### src/rtl/sensor_qualifier.sv
// Front end for the grading FSM: synchronises and debounces three sensor levels
// and, on each measure trigger, captures one settled frame that is held until the next.
module sensor_qualifier #(
  parameter int DEB_CYCLES     = 4,
  parameter int SETTLE_CYCLES  = 8,
  parameter int TIMEOUT_CYCLES = 64
) (
  input  logic clk,
  input  logic rst,
  input  logic weight_raw_i,
  input  logic size_raw_i,
  input  logic color_raw_i,
  input  logic sample_i,
  output logic weight_ok_o,
  output logic size_ok_o,
  output logic color_ok_o,
  output logic valid_o,
  output logic busy_o,
  output logic timeout_o
);

  localparam int DW = $clog2(DEB_CYCLES);
  localparam int SW = $clog2(SETTLE_CYCLES + 1);
  localparam int TW = $clog2(TIMEOUT_CYCLES + 1);

  localparam logic [1:0] IDLE    = 2'd0;
  localparam logic [1:0] SETTLE  = 2'd1;
  localparam logic [1:0] CAPTURE = 2'd2;
  localparam logic [1:0] HOLD    = 2'd3;

  // bit order {sample, color, size, weight}
  logic [3:0] meta_q, sync_q;
  logic       sample_prev_q, trig_q;

  always_ff @(posedge clk) begin
    if (rst) begin
      meta_q        <= '0;
      sync_q        <= '0;
      sample_prev_q <= 1'b0;
      trig_q        <= 1'b0;
    end else begin
      meta_q        <= {sample_i, color_raw_i, size_raw_i, weight_raw_i};
      sync_q        <= meta_q;
      sample_prev_q <= sync_q[3];
      // registered so SETTLE begins a fixed three edges after sample_i is first sampled
      trig_q        <= sync_q[3] & ~sample_prev_q;
    end
  end

  logic [2:0]         deb_q, deb_d;
  logic [2:0][DW-1:0] dcnt_q, dcnt_d;
  logic               all_quiet;

  always_comb begin
    deb_d  = deb_q;
    dcnt_d = dcnt_q;
    for (int i = 0; i < 3; i++) begin
      if (sync_q[i] == deb_q[i]) begin
        dcnt_d[i] = '0;
      end else if (dcnt_q[i] == DW'(DEB_CYCLES - 1)) begin
        deb_d[i]  = sync_q[i];
        dcnt_d[i] = '0;
      end else begin
        dcnt_d[i] = dcnt_q[i] + 1'b1;
      end
    end
  end

  assign all_quiet = (dcnt_q[0] == '0) && (dcnt_q[1] == '0) && (dcnt_q[2] == '0);

  always_ff @(posedge clk) begin
    if (rst) begin
      deb_q  <= '0;
      dcnt_q <= '0;
    end else begin
      deb_q  <= deb_d;
      dcnt_q <= dcnt_d;
    end
  end

  logic [1:0]    state_q, state_d;
  logic [SW-1:0] settle_q, settle_d;
  logic [TW-1:0] tout_q, tout_d;
  logic [2:0]    ok_q, ok_d;
  logic          tmo_q, tmo_d;

  always_comb begin
    state_d  = state_q;
    settle_d = settle_q;
    tout_d   = tout_q;
    ok_d     = ok_q;
    tmo_d    = tmo_q;
    case (state_q)
      IDLE: begin
        if (trig_q) begin
          state_d  = SETTLE;
          settle_d = '0;
          tout_d   = '0;
        end
      end
      SETTLE: begin
        tout_d   = tout_q + 1'b1;
        settle_d = all_quiet ? settle_q + 1'b1 : '0;
        // a settled frame takes priority over an expiring timeout
        if (settle_q == SW'(SETTLE_CYCLES)) begin
          state_d = CAPTURE;
          ok_d    = deb_q;
          tmo_d   = 1'b0;
        end else if (tout_q == TW'(TIMEOUT_CYCLES)) begin
          state_d = CAPTURE;
          ok_d    = deb_q;
          tmo_d   = 1'b1;
        end
      end
      CAPTURE: state_d = HOLD;
      default: begin
        if (!sync_q[3]) state_d = IDLE;
      end
    endcase
  end

  always_ff @(posedge clk) begin
    if (rst) begin
      state_q  <= IDLE;
      settle_q <= '0;
      tout_q   <= '0;
      ok_q     <= '0;
      tmo_q    <= 1'b0;
    end else begin
      state_q  <= state_d;
      settle_q <= settle_d;
      tout_q   <= tout_d;
      ok_q     <= ok_d;
      tmo_q    <= tmo_d;
    end
  end

  assign weight_ok_o = ok_q[0];
  assign size_ok_o   = ok_q[1];
  assign color_ok_o  = ok_q[2];
  assign valid_o     = (state_q == CAPTURE);
  assign busy_o      = (state_q != IDLE);
  assign timeout_o   = tmo_q;

endmodule

### config.mk
export PLATFORM = asap7
export DESIGN_NAME = sensor_qualifier
export DESIGN_NICKNAME = d
export VERILOG_FILES = /design/src/rtl/sensor_qualifier.sv
export SDC_FILE = /design/constraint.sdc
export NUM_CORES = 1
export LEC_CHECK = 0
export CORE_ASPECT_RATIO = 0.6
export CORE_MARGIN = 1.2
export CORE_UTILIZATION = 60
export CORNER = TC
export CTS_BUF_LIST = BUFx16f_ASAP7_75t_R
export DETAILED_ROUTE_END_ITERATION = 16
export DONT_BUFFER_PORTS = 1
export PLACE_DENSITY = 0.78
export SLEW_MARGIN = 20
export SYNTH_ARGS = -nofsm -noshare
export SYNTH_HDL_FRONTEND = slang
export SYNTH_SLANG_ARGS = --single-unit
### constraint.sdc
# times in ps, capacitances in fF
create_clock -name clk -period 307 [get_ports clk]
set_input_delay 15.35 -clock clk [delete_from_list [all_inputs] [get_ports clk]]
set_output_delay 15.35 -clock clk [all_outputs]
set_load 1 [all_outputs]
==> results of run 1 <==
-- final cells by class --
type | count | area, um^2
clock buffer | 5 | 1.604
inverter | 17 | 0.8165
fill | 185 | 10.51
multi-input combinational | 101 | 11.18
timing repair buffer | 9 | 0.6561
sequential | 36 | 10.50
tap | 34 | 0.9914
clock inverter | 3 | 0.1750
-- sequential cells by signal (all words and copies together) (netlist names), 2 cells and up --
| register | flops |
|---|---|
| tout_q | 7 |
| dcnt_q | 6 |
| meta_q | 4 |
| settle_q | 4 |
| sync_q | 4 |
| deb_q | 3 |
| ok_q | 3 |
| state_q | 2 |
-- layer usage --
metal / part of all wire, % / vias to the layer above
M1: - / 571
M2: 44 / 754
M3: 43 / 72
M4: 10 / 9
M5: 2.8 / 0
M6: 0 / 0
M7: 0 / -
-- per-stage QoR --
stage	cells	power (mW)	utilization, %
final	205	0.3329	71.15
after global routing	205	0.3393	71.15
after CTS	205	0.3337	71.15
after detailed placement	188	0.1592	64.47
after global placement	188	0.1590	64.47
after floorplan	161	0.1608	-
-- cells in the mapped netlist (2+ instances only) --
cell and number:
OR4x1 2, AOI211x1 2, NAND2x1 6, AND2x2 9, AO221x2 2, AND5x2 2
BUFx3 3, INVx1 15, XOR2x2 6, AO21x1 2, OR2x2 5, BUFx6f 2
DFFHQNx1 36, OA211x2 7, OAI21x1 5, BUFx2 2, AND3x1 12, AND4x1 2
OR3x1 5, OAI22x1 3, NOR2x1 12, AOI21x1 6, OA21x2 7
-- how the worst max path moves through the flow --
stage,from,endpoint,slack [ps],cells after the start
finish,state_q[1]$_SDFFE_PP0P_,tout_q[5]$_SDFFE_PP0P_,75,4
global route,state_q[1]$_SDFFE_PP0P_,tout_q[5]$_SDFFE_PP0P_,65,4
CTS,state_q[1]$_SDFFE_PP0P_,tout_q[5]$_SDFFE_PP0P_,75,4
detailed placement,state_q[1]$_SDFFE_PP0P_,settle_q[2]$_SDFFE_PP0P_,73,4
global placement,tout_q[1]$_SDFFE_PP0P_,state_q[1]$_SDFFE_PP0P_,76,4
floorplan,tout_q[1]$_SDFFE_PP0P_,state_q[1]$_SDFFE_PP0P_,88,4
-- critical path, stage by stage, from the launching register on --
cell and delay (ps):
DFFHQNx1 87, INVx2 27, AO21x1 49, AO21x1 30
OA211x2 30
-- kinds of logic (layout without fill, tap and decap cells) --
logic type	Yosys count	in the layout	synth area share, %
and+or+nand+nor	60	60	25.52
DFF	36	36	45.25
AOI/OAI and AO/OA	35	35	18.54
buffers and inverters	24	34	6.537
xor gates and xnor gates	6	6	4.148
-- power by group through the flow --
stage	registers [mW]	clock network, mW	logic, mW
6_report	0.146	0.173	0.0137
5_1_grt	0.146	0.179	0.0145
4_1_cts	0.146	0.174	0.0136
3_5_place_dp	0.149	0	0.0103
3_3_place_gp	0.149	0	0.0102
2_1_floorplan	0.148	0	0.0126
==> results by group, run 1 <==
Outcome
  – Status: complete, no violations

Worst setup path
  – Crit path required time: 340 ps
  – CP Max Fanout: 10
  – RR Endpoint: tout_q[5]$_SDFFE_PP0P_
  – Reg2Reg Launch Point: state_q[1]$_SDFFE_PP0P_
  – Critical path class: flop to flop
  – Reg2reg setup slack: 75 ps
  – Setup crit end kind: flop
  – Crit start category: flop
  – R2R cell count: 4
  – CP Data Arrival Time: 265 ps

Global routing
  – Global route hottest layer: M2
  – Number of global-route vias before repair: 1321
  – Global Route M2 Usage: 15.42%
  – Largest net degree at the start of global routing: 23
  – First-pass GRT wire length: 617 um
  – Grt total ovfl: 0
  – All-Layer GR Usage: 6.608%
  – M4 Use GR: 3.241%
  – GRT M3 Usage: 11.31%

Timing
  – Final slew viol count: 0
  – Worst-margin pin slew: 138.2 ps
  – Fin Setup TNS: 0 ps
  – Final worst slack: 75.38 ps
  – Final worst-path cycle share: between 70% and 80%
  – Final hold viol count: 0
  – Tmin final: 231.6 ps
  – RSZ-0062 raised after global routing: no
  – Worst hold margin: 1.691 ps
  – Skew final: 2.335 ps
  – F_max: ~4.3 GHz
  – Final setup violating endpoints: 0
  – Slew Limit Headroom: 56.83%

Pwr
  – Psw: ~69 uW
  – Max VDD drop: 4.627 mV
  – Switching share of power: 20.58%
  – Logic pwr share: between 4 and 5%
  – Lkg Pwr: 23.92 nW
  – Flop pwr share: between 40 and 50%
  – Part of the power in the clock network: between 50% and 60%
  – Cell-internal power: 264.3 uW
  – Pwr dens: 12840 mW/mm^2

Floorplan
  – Core Area: 36.44 um^2
  – Row cnt: 17
  – Initial core utilization: 63.67%
  – Die Span X: 10.43 um
  – Die area: 75.24 um^2
  – Chip height: 7.216 um
  – # IOs: 12

Synthesis
  – Synth Instances: around 160
  – Seq/Total Area, Yosys: 45.25%
  – Synth Register Bits: 36
  – Synth top area share: 45.25%
  – Post-Syn Area: 23.20 um^2
  – Dominant cell type by area after synthesis: DFFHQNx1
  – YS warnings: 1
  – Post-synth cell types: 31
  – Synth async-reset ratio: 0%
  – Top cells by area, synth: DFFHQNx1 (45%), AND3x1 (4.5%), NOR2x1 (4.5%), XOR2x2 (4.1%), OA211x2 (3.5%)
  – Synth Flop Type: DFFHQNx1
  – Syn avg cell area: 0.1441 um^2
  – Synthesized Nets: 167

Min path
  – Hold Path Class: input pin to flop
  – Hold path cells: 2
  – Hold Startpoint: rst
  – Hold endpoint: settle_q[2]$_SDFFE_PP0P_

CTS
  – Clk Latency, worst-skew pair: 40 ps
  – Post-CTS Resized: 0
  – Root Driver: BUFx16f
  – Post-CTS Setup Inserts: 0
  – CTS buffer count: 5
  – CTS Sinks: 36
  – Clk buf depth: 2
  – Htree depth: 2
  – # hold bufs at CTS: 9
  – CTS tree: built
  – Clock-pin transition on the worst setup and hold timing paths: 10 ps

Routing
  – M4 wire len: 37 um
  – Wire length on M2: between 150 and 200 um
  – DR pass1 iterations: 3
  – DRC: 0
  – DR iter-0 viols: 62
  – DRT Wirelength: 363 um
  – Post-route ant nets: 0
  – WL M3: between 150 and 200 um
  – Vias per Instance: 6.859
  – Routed len/inst: 1.771 um
  – Vias: 1406

Placement
  – Detail Placement HPWL: 249.1 um
  – Dpl cell area: roughly 23 um^2
  – Place WS: 73.39 ps
  – PortBufs: 0
  – Final GP Congestion: 0.5448

Finish
  – Diodes inserted: 0
  – Share of layout cells above drive strength 1: 34.50%
  – Finished Cell Area: 25.92 um^2
  – Synth-to-layout area growth: 11.75%
  – Most frequent cells in the layout: DFFHQNx1 (36), INVx1 (16), AND3x1 (12), NOR2x1 (12)
  – Nets: roughly 180
  – Commonest non-fill, non-tap cell in the layout: DFFHQNx1

Flow run
  – Maxcap violations: 0
No activity file was read; power rests on OpenSTA's default activity.
==> run 2, diff against run 1 <==
--- a/config.mk
+++ b/config.mk
@@ -7,12 +7,12 @@
 export LEC_CHECK = 0
 export CORE_ASPECT_RATIO = 0.6
 export CORE_MARGIN = 1.2
-export CORE_UTILIZATION = 60
+export CORE_UTILIZATION = 55
 export CORNER = TC
 export CTS_BUF_LIST = BUFx16f_ASAP7_75t_R
 export DETAILED_ROUTE_END_ITERATION = 16
 export DONT_BUFFER_PORTS = 1
-export PLACE_DENSITY = 0.78
+export PLACE_DENSITY = 0.76
 export SLEW_MARGIN = 20
 export SYNTH_ARGS = -nofsm -noshare
 export SYNTH_HDL_FRONTEND = slang
==> constraint.sdc (replaced) <==
# times in ps, capacitances in fF
create_clock -name clk -period 200 [get_ports clk]
set_input_delay 10 -clock clk [delete_from_list [all_inputs] [get_ports clk]]
set_output_delay 10 -clock clk [all_outputs]
set_load 1 [all_outputs]
==> run 2 against run 1 <==
Compared with the run above: the flow now finishes with violations (negative setup slack); first-iteration DRC count fell by 52%; non-clock buffer count rose by 29; sequential power rose by 53%; cell area rose by 11%; global-route usage rose by 0.48 points; sequential cell count did not move; critical path type unchanged; largest power group unchanged.
==> results by group, run 2 (synthesized netlist as in run 1, its figures left out) <==
CTS
  – CTS buffer count: 5
  – Clock-pin transition on the worst setup and hold timing paths: 11 ps
  – Clk buf depth: 2
  – Clk Latency, worst-skew pair: between 30 and 40 ps
  – Htree depth: 2
  – CTS Sinks: 36
  – CTS tree: built
  – Root Driver: BUFx16f

Finish
  – Most frequent cells in the layout: DFFHQNx1 (36), BUFx3 (27), INVx1 (15), AND3x1 (12), NOR2x1 (12)
  – Regs by FF count: tout_q (7), dcnt_q (6)
  – Commonest non-fill, non-tap cell in the layout: DFFHQNx1
  – Final core occ: 70.96%
  – Share of layout cells above drive strength 1: 45.50%
  – Finished Layout Cells: approximately 240
  – Diodes inserted: 0
  – Synth-to-layout area growth: 23.63%
  – Reg with most FFs: tout_q
  – Max reg flops: 7
  – Nets: approximately 210

Floorplan
  – Die Span X: between 10 and 15 um
  – Die area: approximately 80 um^2
  – Core Area: 40.42 um^2
  – Chip height: ~7.4 um
  – Row cnt: 18
  – # IOs: 12
  – Initial core utilization: 57.40%

Worst setup path
  – Crit start category: flop
  – Setup crit end kind: flop
  – RR Endpoint: settle_q[1]$_SDFFE_PP0P_
  – Crit path largest cell delay: 71 ps
  – Top delay family on crit path: simple AND/OR/NAND/NOR gates
  – WP buf/inv: 1
  – Critical path class: flop to flop
  – R2R cell count: 4
  – CP Data Arrival Time: approximately 230 ps
  – Reg2Reg Launch Point: state_q[0]$_SDFFE_PP0P_
  – Crit path required time: 226 ps
  – CP Max Fanout: 6
  – Slowest CP cell: DFFHQNx1
  – Cell chain of the critical path: INVx5 > AND5x2 > AND4x1 > AO221x2
  – Reg2reg setup slack: -2 ps

Pwr
  – Max VDD drop: 7.450 mV
  – Lkg Pwr: 29.77 nW
  – Pwr dens: 18210 mW/mm^2
  – Overall power: 522.2 uW

Timing
  – Skew final: 2.141 ps
  – Worst hold margin: 7.495 ps
  – Final worst slack: -1.653 ps
  – RSZ-0062 raised after global routing: yes
  – Tmin final: 201.7 ps
  – Final setup violating endpoints: 2
  – F_max: 4.959 GHz
  – Slew Limit Headroom: 70.23%
  – Final hold viol count: 0
  – Final slew viol count: 0
  – Worst-margin pin slew: around 95 ps
  – Final worst-path cycle share: 100.8%

Min path
  – Hold path cells: 3
  – Hold Startpoint: weight_raw_i
  – Hold Path Class: input pin to flop
  – Hold endpoint: meta_q[0]$_SDFF_PP0_

Flow run
  – Maxcap violations: 0

Placement
  – Final GP Congestion: 0.5309
  – PortBufs: 0
  – Inst Count DP: between 200 and 250
  – Detail Placement HPWL: 289.2 um

Routing
  – DRT Wirelength: 435 um
  – Max Used Layer: M5
  – DRC: 0
  – Vias: between 1500 and 2000
  – DR iter-0 viols: 30
  – Wire length on M2: 179 um
  – Vias per Instance: about 7
  – Routed len/inst: between 1.5 and 2 um
  – DR pass1 iterations: 4
  – M4 wire len: 36 um
  – Post-route ant nets: 0
  – WL M3: roughly 210 um

Global routing
  – All-Layer GR Usage: around 7.1%
  – Number of global-route vias before repair: 1527
  – First-pass GRT wire length: between 700 and 800 um
  – Largest net degree at the start of global routing: 19
  – Grt total ovfl: 0

Outcome
  – Failing checks: negative setup slack
  – Status: finished with violations
-- run 2: report_power, final --
group	leakage [nW]	switching (mW)	total [mW]	internal, mW
combinational	19.0	0.0143	0.0285	0.0142
clock	2.79	0.0930	0.271	0.178
sequential	7.95	0.00306	0.223	0.220
total	29.8	0.110	0.522	0.412
-- run 2: repair_timing --
item                                    CTS  global route
hold endpoints to repair                 22             0
setup buffers                             5             2
hold buffers                             10             0
endpoints found under the setup margin    4             9
pin swaps                                 3            12
gates resized for setup                   0             3
-- run 2: worst register-to-register path: cells and delay by family, from the launching register on --
kind / cells / stage delay (ps)
simple gates: 2 / 79
flops: 1 / 71
compound gates: 1 / 22
buf+inv: 1 / 17
-- run 2: worst max path at each step --
stage | start | to | cells past startpoint
6_report | state_q[0]$_SDFFE_PP0P_ | settle_q[1]$_SDFFE_PP0P_ | 4
3_5_place_dp | state_q[0]$_SDFFE_PP0P_ | settle_q[2]$_SDFFE_PP0P_ | 4
3_3_place_gp | state_q[0]$_SDFFE_PP0P_ | settle_q[2]$_SDFFE_PP0P_ | 4
2_1_floorplan | tout_q[0]$_SDFFE_PP0P_ | state_q[1]$_SDFFE_PP0P_ | 4
4_1_cts | state_q[0]$_SDFFE_PP0P_ | settle_q[1]$_SDFFE_PP0P_ | 4
5_1_grt | state_q[0]$_SDFFE_PP0P_ | settle_q[1]$_SDFFE_PP0P_ | 4
-- run 2: cell type report --
type	instances	area [um^2]
inverters	17	0.8165
multi-input cells	101	11.26
repair buffers	38	3.237
clock inverters	3	0.2187
fillers	178	11.74
well taps	36	1.050
clock buffers	5	1.604
flip-flops and latches	36	10.50
-- run 2: metal layers --
layer	GRT usage, %	up-vias
M1	-	629
M2	15.87	910
M3	14.08	78
M4	2.564	11
M5	1.964	0
M6	0	0
M7	0	-
-- run 2: per-stage QoR --
stage                     area (um^2)  worst slack, ps  TNS, ps
after floorplan                 23.20           -8.685   -20.95
after global placement          25.56           -3.846   -7.441
after detailed placement        25.56           -7.621   -23.29
after CTS                       28.55          -0.1785  -0.2539
after global routing            28.68           -6.731   -16.18
final                           28.68           -1.653   -3.093
==> run 3, diff against run 2 <==
--- a/config.mk
+++ b/config.mk
@@ -12,7 +12,8 @@
 export CTS_BUF_LIST = BUFx16f_ASAP7_75t_R
 export DETAILED_ROUTE_END_ITERATION = 16
 export DONT_BUFFER_PORTS = 1
-export PLACE_DENSITY = 0.76
+export PLACE_DENSITY = 0.74
+export RECOVER_POWER = 50
 export SLEW_MARGIN = 20
 export SYNTH_ARGS = -nofsm -noshare
 export SYNTH_HDL_FRONTEND = slang
==> run 3 against run 2 <==
Compared with the run above: the run still ends with negative setup slack unresolved; critical path type unchanged; wire length down 5.7%; maximum frequency down 0.19%; setup slack worse by 0.39 ps; non-clock buffer count down 2; sequential share of layout area up 0.21 points; clock power about the same; sequential cell count unchanged; via count down 6.7%; highest routed layer unchanged; largest power group unchanged; critical endpoint unchanged; clock skew up 0.083 ps.
==> results by group, run 3 (synthesized netlist as in run 1, its figures left out) <==
Finish
  – Reg with most FFs: tout_q
  – Register Area: 10.50 um^2
  – Regs by FF count: tout_q (7), dcnt_q (6)
  – Max reg flops: 7
  – Final core occ: 70.56%
  – Most frequent cells in the layout: DFFHQNx1 (36), BUFx3 (26), INVx1 (15), AND3x1 (12), NOR2x1 (12)
  – Commonest non-fill, non-tap cell in the layout: DFFHQNx1
  – Nets: 203
  – Area of the multi-input gates: 11.26 um^2
  – Diodes inserted: 0
  – Synth-to-layout area growth: 22.94%
  – Share of layout cells above drive strength 1: 44.95%
  – Fill cell count: 185

Flow run
  – Maxcap violations: 0

Floorplan
  – Row cnt: 18
  – Die Span X: ~11 um
  – Initial core utilization: 57.40%
  – Chip height: approximately 7.4 um
  – Core Area: around 40 um^2
  – # IOs: 12
  – Die area: 80.13 um^2

Timing
  – Final worst-path cycle share: 101.0%
  – Final slew viol count: 0
  – Tmin final: between 200 and 250 ps
  – Skew final: 2.224 ps
  – F_max: around 4.9 GHz
  – RSZ-0062 raised after global routing: yes
  – Worst hold margin: 0.4437 ps
  – Final hold viol count: 0
  – Final setup violating endpoints: 2
  – Final worst slack: -2.043 ps
  – Fin Setup TNS: -3.144 ps
  – Worst-margin pin slew: ~92 ps
  – Slew Limit Headroom: between 70% and 80%

Pwr
  – Max VDD drop: 7.877 mV
  – Part of the power in the clock network: between 50% and 60%
  – Switching share of power: 20.92%
  – Cell-internal power: roughly 400 uW
  – Psw: approximately 110 uW
  – Pwr dens: 18250 mW/mm^2
  – Logic pwr share: 5.4%
  – Flop pwr share: 42.8%
  – Lkg Pwr: 29.49 nW

Global routing
  – Largest net degree at the start of global routing: 19
  – First-pass GRT wire length: 685 um
  – Number of global-route vias before repair: 1505
  – Grt total ovfl: 0
  – All-Layer GR Usage: 6.837%

Routing
  – Vias: 1519
  – DRC: 0
  – WL M3: 194 um
  – Vias per Instance: 6.491
  – M4 wire len: 42 um
  – Post-route ant nets: 0
  – DR iter-0 viols: 20
  – Wire length on M2: 163 um
  – Routed len/inst: ~1.8 um
  – DRT Wirelength: 410 um
  – DR pass1 iterations: 4

CTS
  – Clk buf depth: 2
  – Htree depth: 2
  – Clk Latency, worst-skew pair: ~40 ps
  – Root Driver: BUFx16f
  – CTS buffer count: 5
  – CTS tree: built
  – CTS Sinks: 36
  – Clock-pin transition on the worst setup and hold timing paths: ~10 ps

Outcome
  – Status: finished with violations
  – Failing checks: negative setup slack

Worst setup path
  – Crit path required time: roughly 230 ps
  – WP buf/inv: 1
  – Slowest CP cell: DFFHQNx1
  – Critical path class: flop to flop
  – Top delay family on crit path: simple AND/OR/NAND/NOR gates
  – Crit start category: flop
  – CP Data Arrival Time: 228 ps
  – Crit path largest cell delay: 70 ps
  – Setup crit end kind: flop
  – CP Max Fanout: 6
  – Cell chain of the critical path: INVx5 > AND5x2 > AND4x1 > AO221x2

Placement
  – Final GP Congestion: 0.5286
  – PortBufs: 0
  – Detail Placement HPWL: 284.7 um

Min path
  – Hold Path Class: input pin to flop
==> run 3: final timing paths <==
check,start,to,slack (ps),depth (start not counted)
setup reg to reg,state_q[0]$_SDFFE_PP0P_,settle_q[1]$_SDFFE_PP0P_,-2,4
hold reg to reg,meta_q[2]$_SDFF_PP0_,sync_q[2]$_SDFF_PP0_,49,1
setup / recovery,state_q[0]$_SDFFE_PP0P_,settle_q[1]$_SDFFE_PP0P_,-2,4
hold / removal,rst,settle_q[3]$_SDFFE_PP0P_,0.4,2
==> run 3: area by class of cell <==
cell class / instances / share of cell area (%)
Clock inverter: 3 / 0.7669
Tap cell: 36 / 3.681
Sequential cell: 36 / 36.81
Multi-Input combinational cell: 101 / 39.47
Timing Repair Buffer: 36 / 10.79
Inverter: 17 / 2.863
Clock buffer: 5 / 5.624
==> run 3: per-layer routing <==
| metal | GRT usage, % | share of wire [%] |
|---|---|---|
| M6 | 0 | 0 |
| M7 | 0 | 0 |
| M2 | 15.49 | 40 |
| M4 | 3.641 | 10 |
| M5 | 1.654 | 2.0 |
| M3 | 12.70 | 47 |
==> run 3: power by group through the flow <==
stage / clock [mW] / sequential [mW] / combinational, mW
2_1_floorplan: 0 / 0.228 / 0.0193
3_3_place_gp: 0 / 0.227 / 0.0211
3_5_place_dp: 0 / 0.228 / 0.0215
4_1_cts: 0.273 / 0.223 / 0.0275
5_1_grt: 0.279 / 0.223 / 0.0293
6_report: 0.270 / 0.223 / 0.0279
==> run 3: worst reg2reg max path: stages (launching register included) <==
cell and delay, ps:
DFFHQNx1 70, INVx5 17, AND5x2 48, AND4x1 33, AO221x2 22
==> run 3: what timing repair did <==
item,CTS,global route
setup buffers,4,1
setup endpoints to repair,3,8
hold buffers,9,0
hold endpoints to repair,22,0
pin swaps,3,3
resized for setup,0,2
==> run 3: per-stage QoR <==
| stage | cells | setup slack (ps) | power, mW | cell area [um^2] |
|---|---|---|---|---|
| after floorplan | 161 | -8.685 | 0.2469 | 23.20 |
| after global routing | 234 | -6.625 | 0.5314 | 28.52 |
| after global placement | 212 | -4.286 | 0.2485 | 25.53 |
| after detailed placement | 212 | -8.128 | 0.2490 | 25.53 |
| final | 234 | -2.043 | 0.5204 | 28.52 |
| after CTS | 233 | -1.249 | 0.5232 | 28.36 |
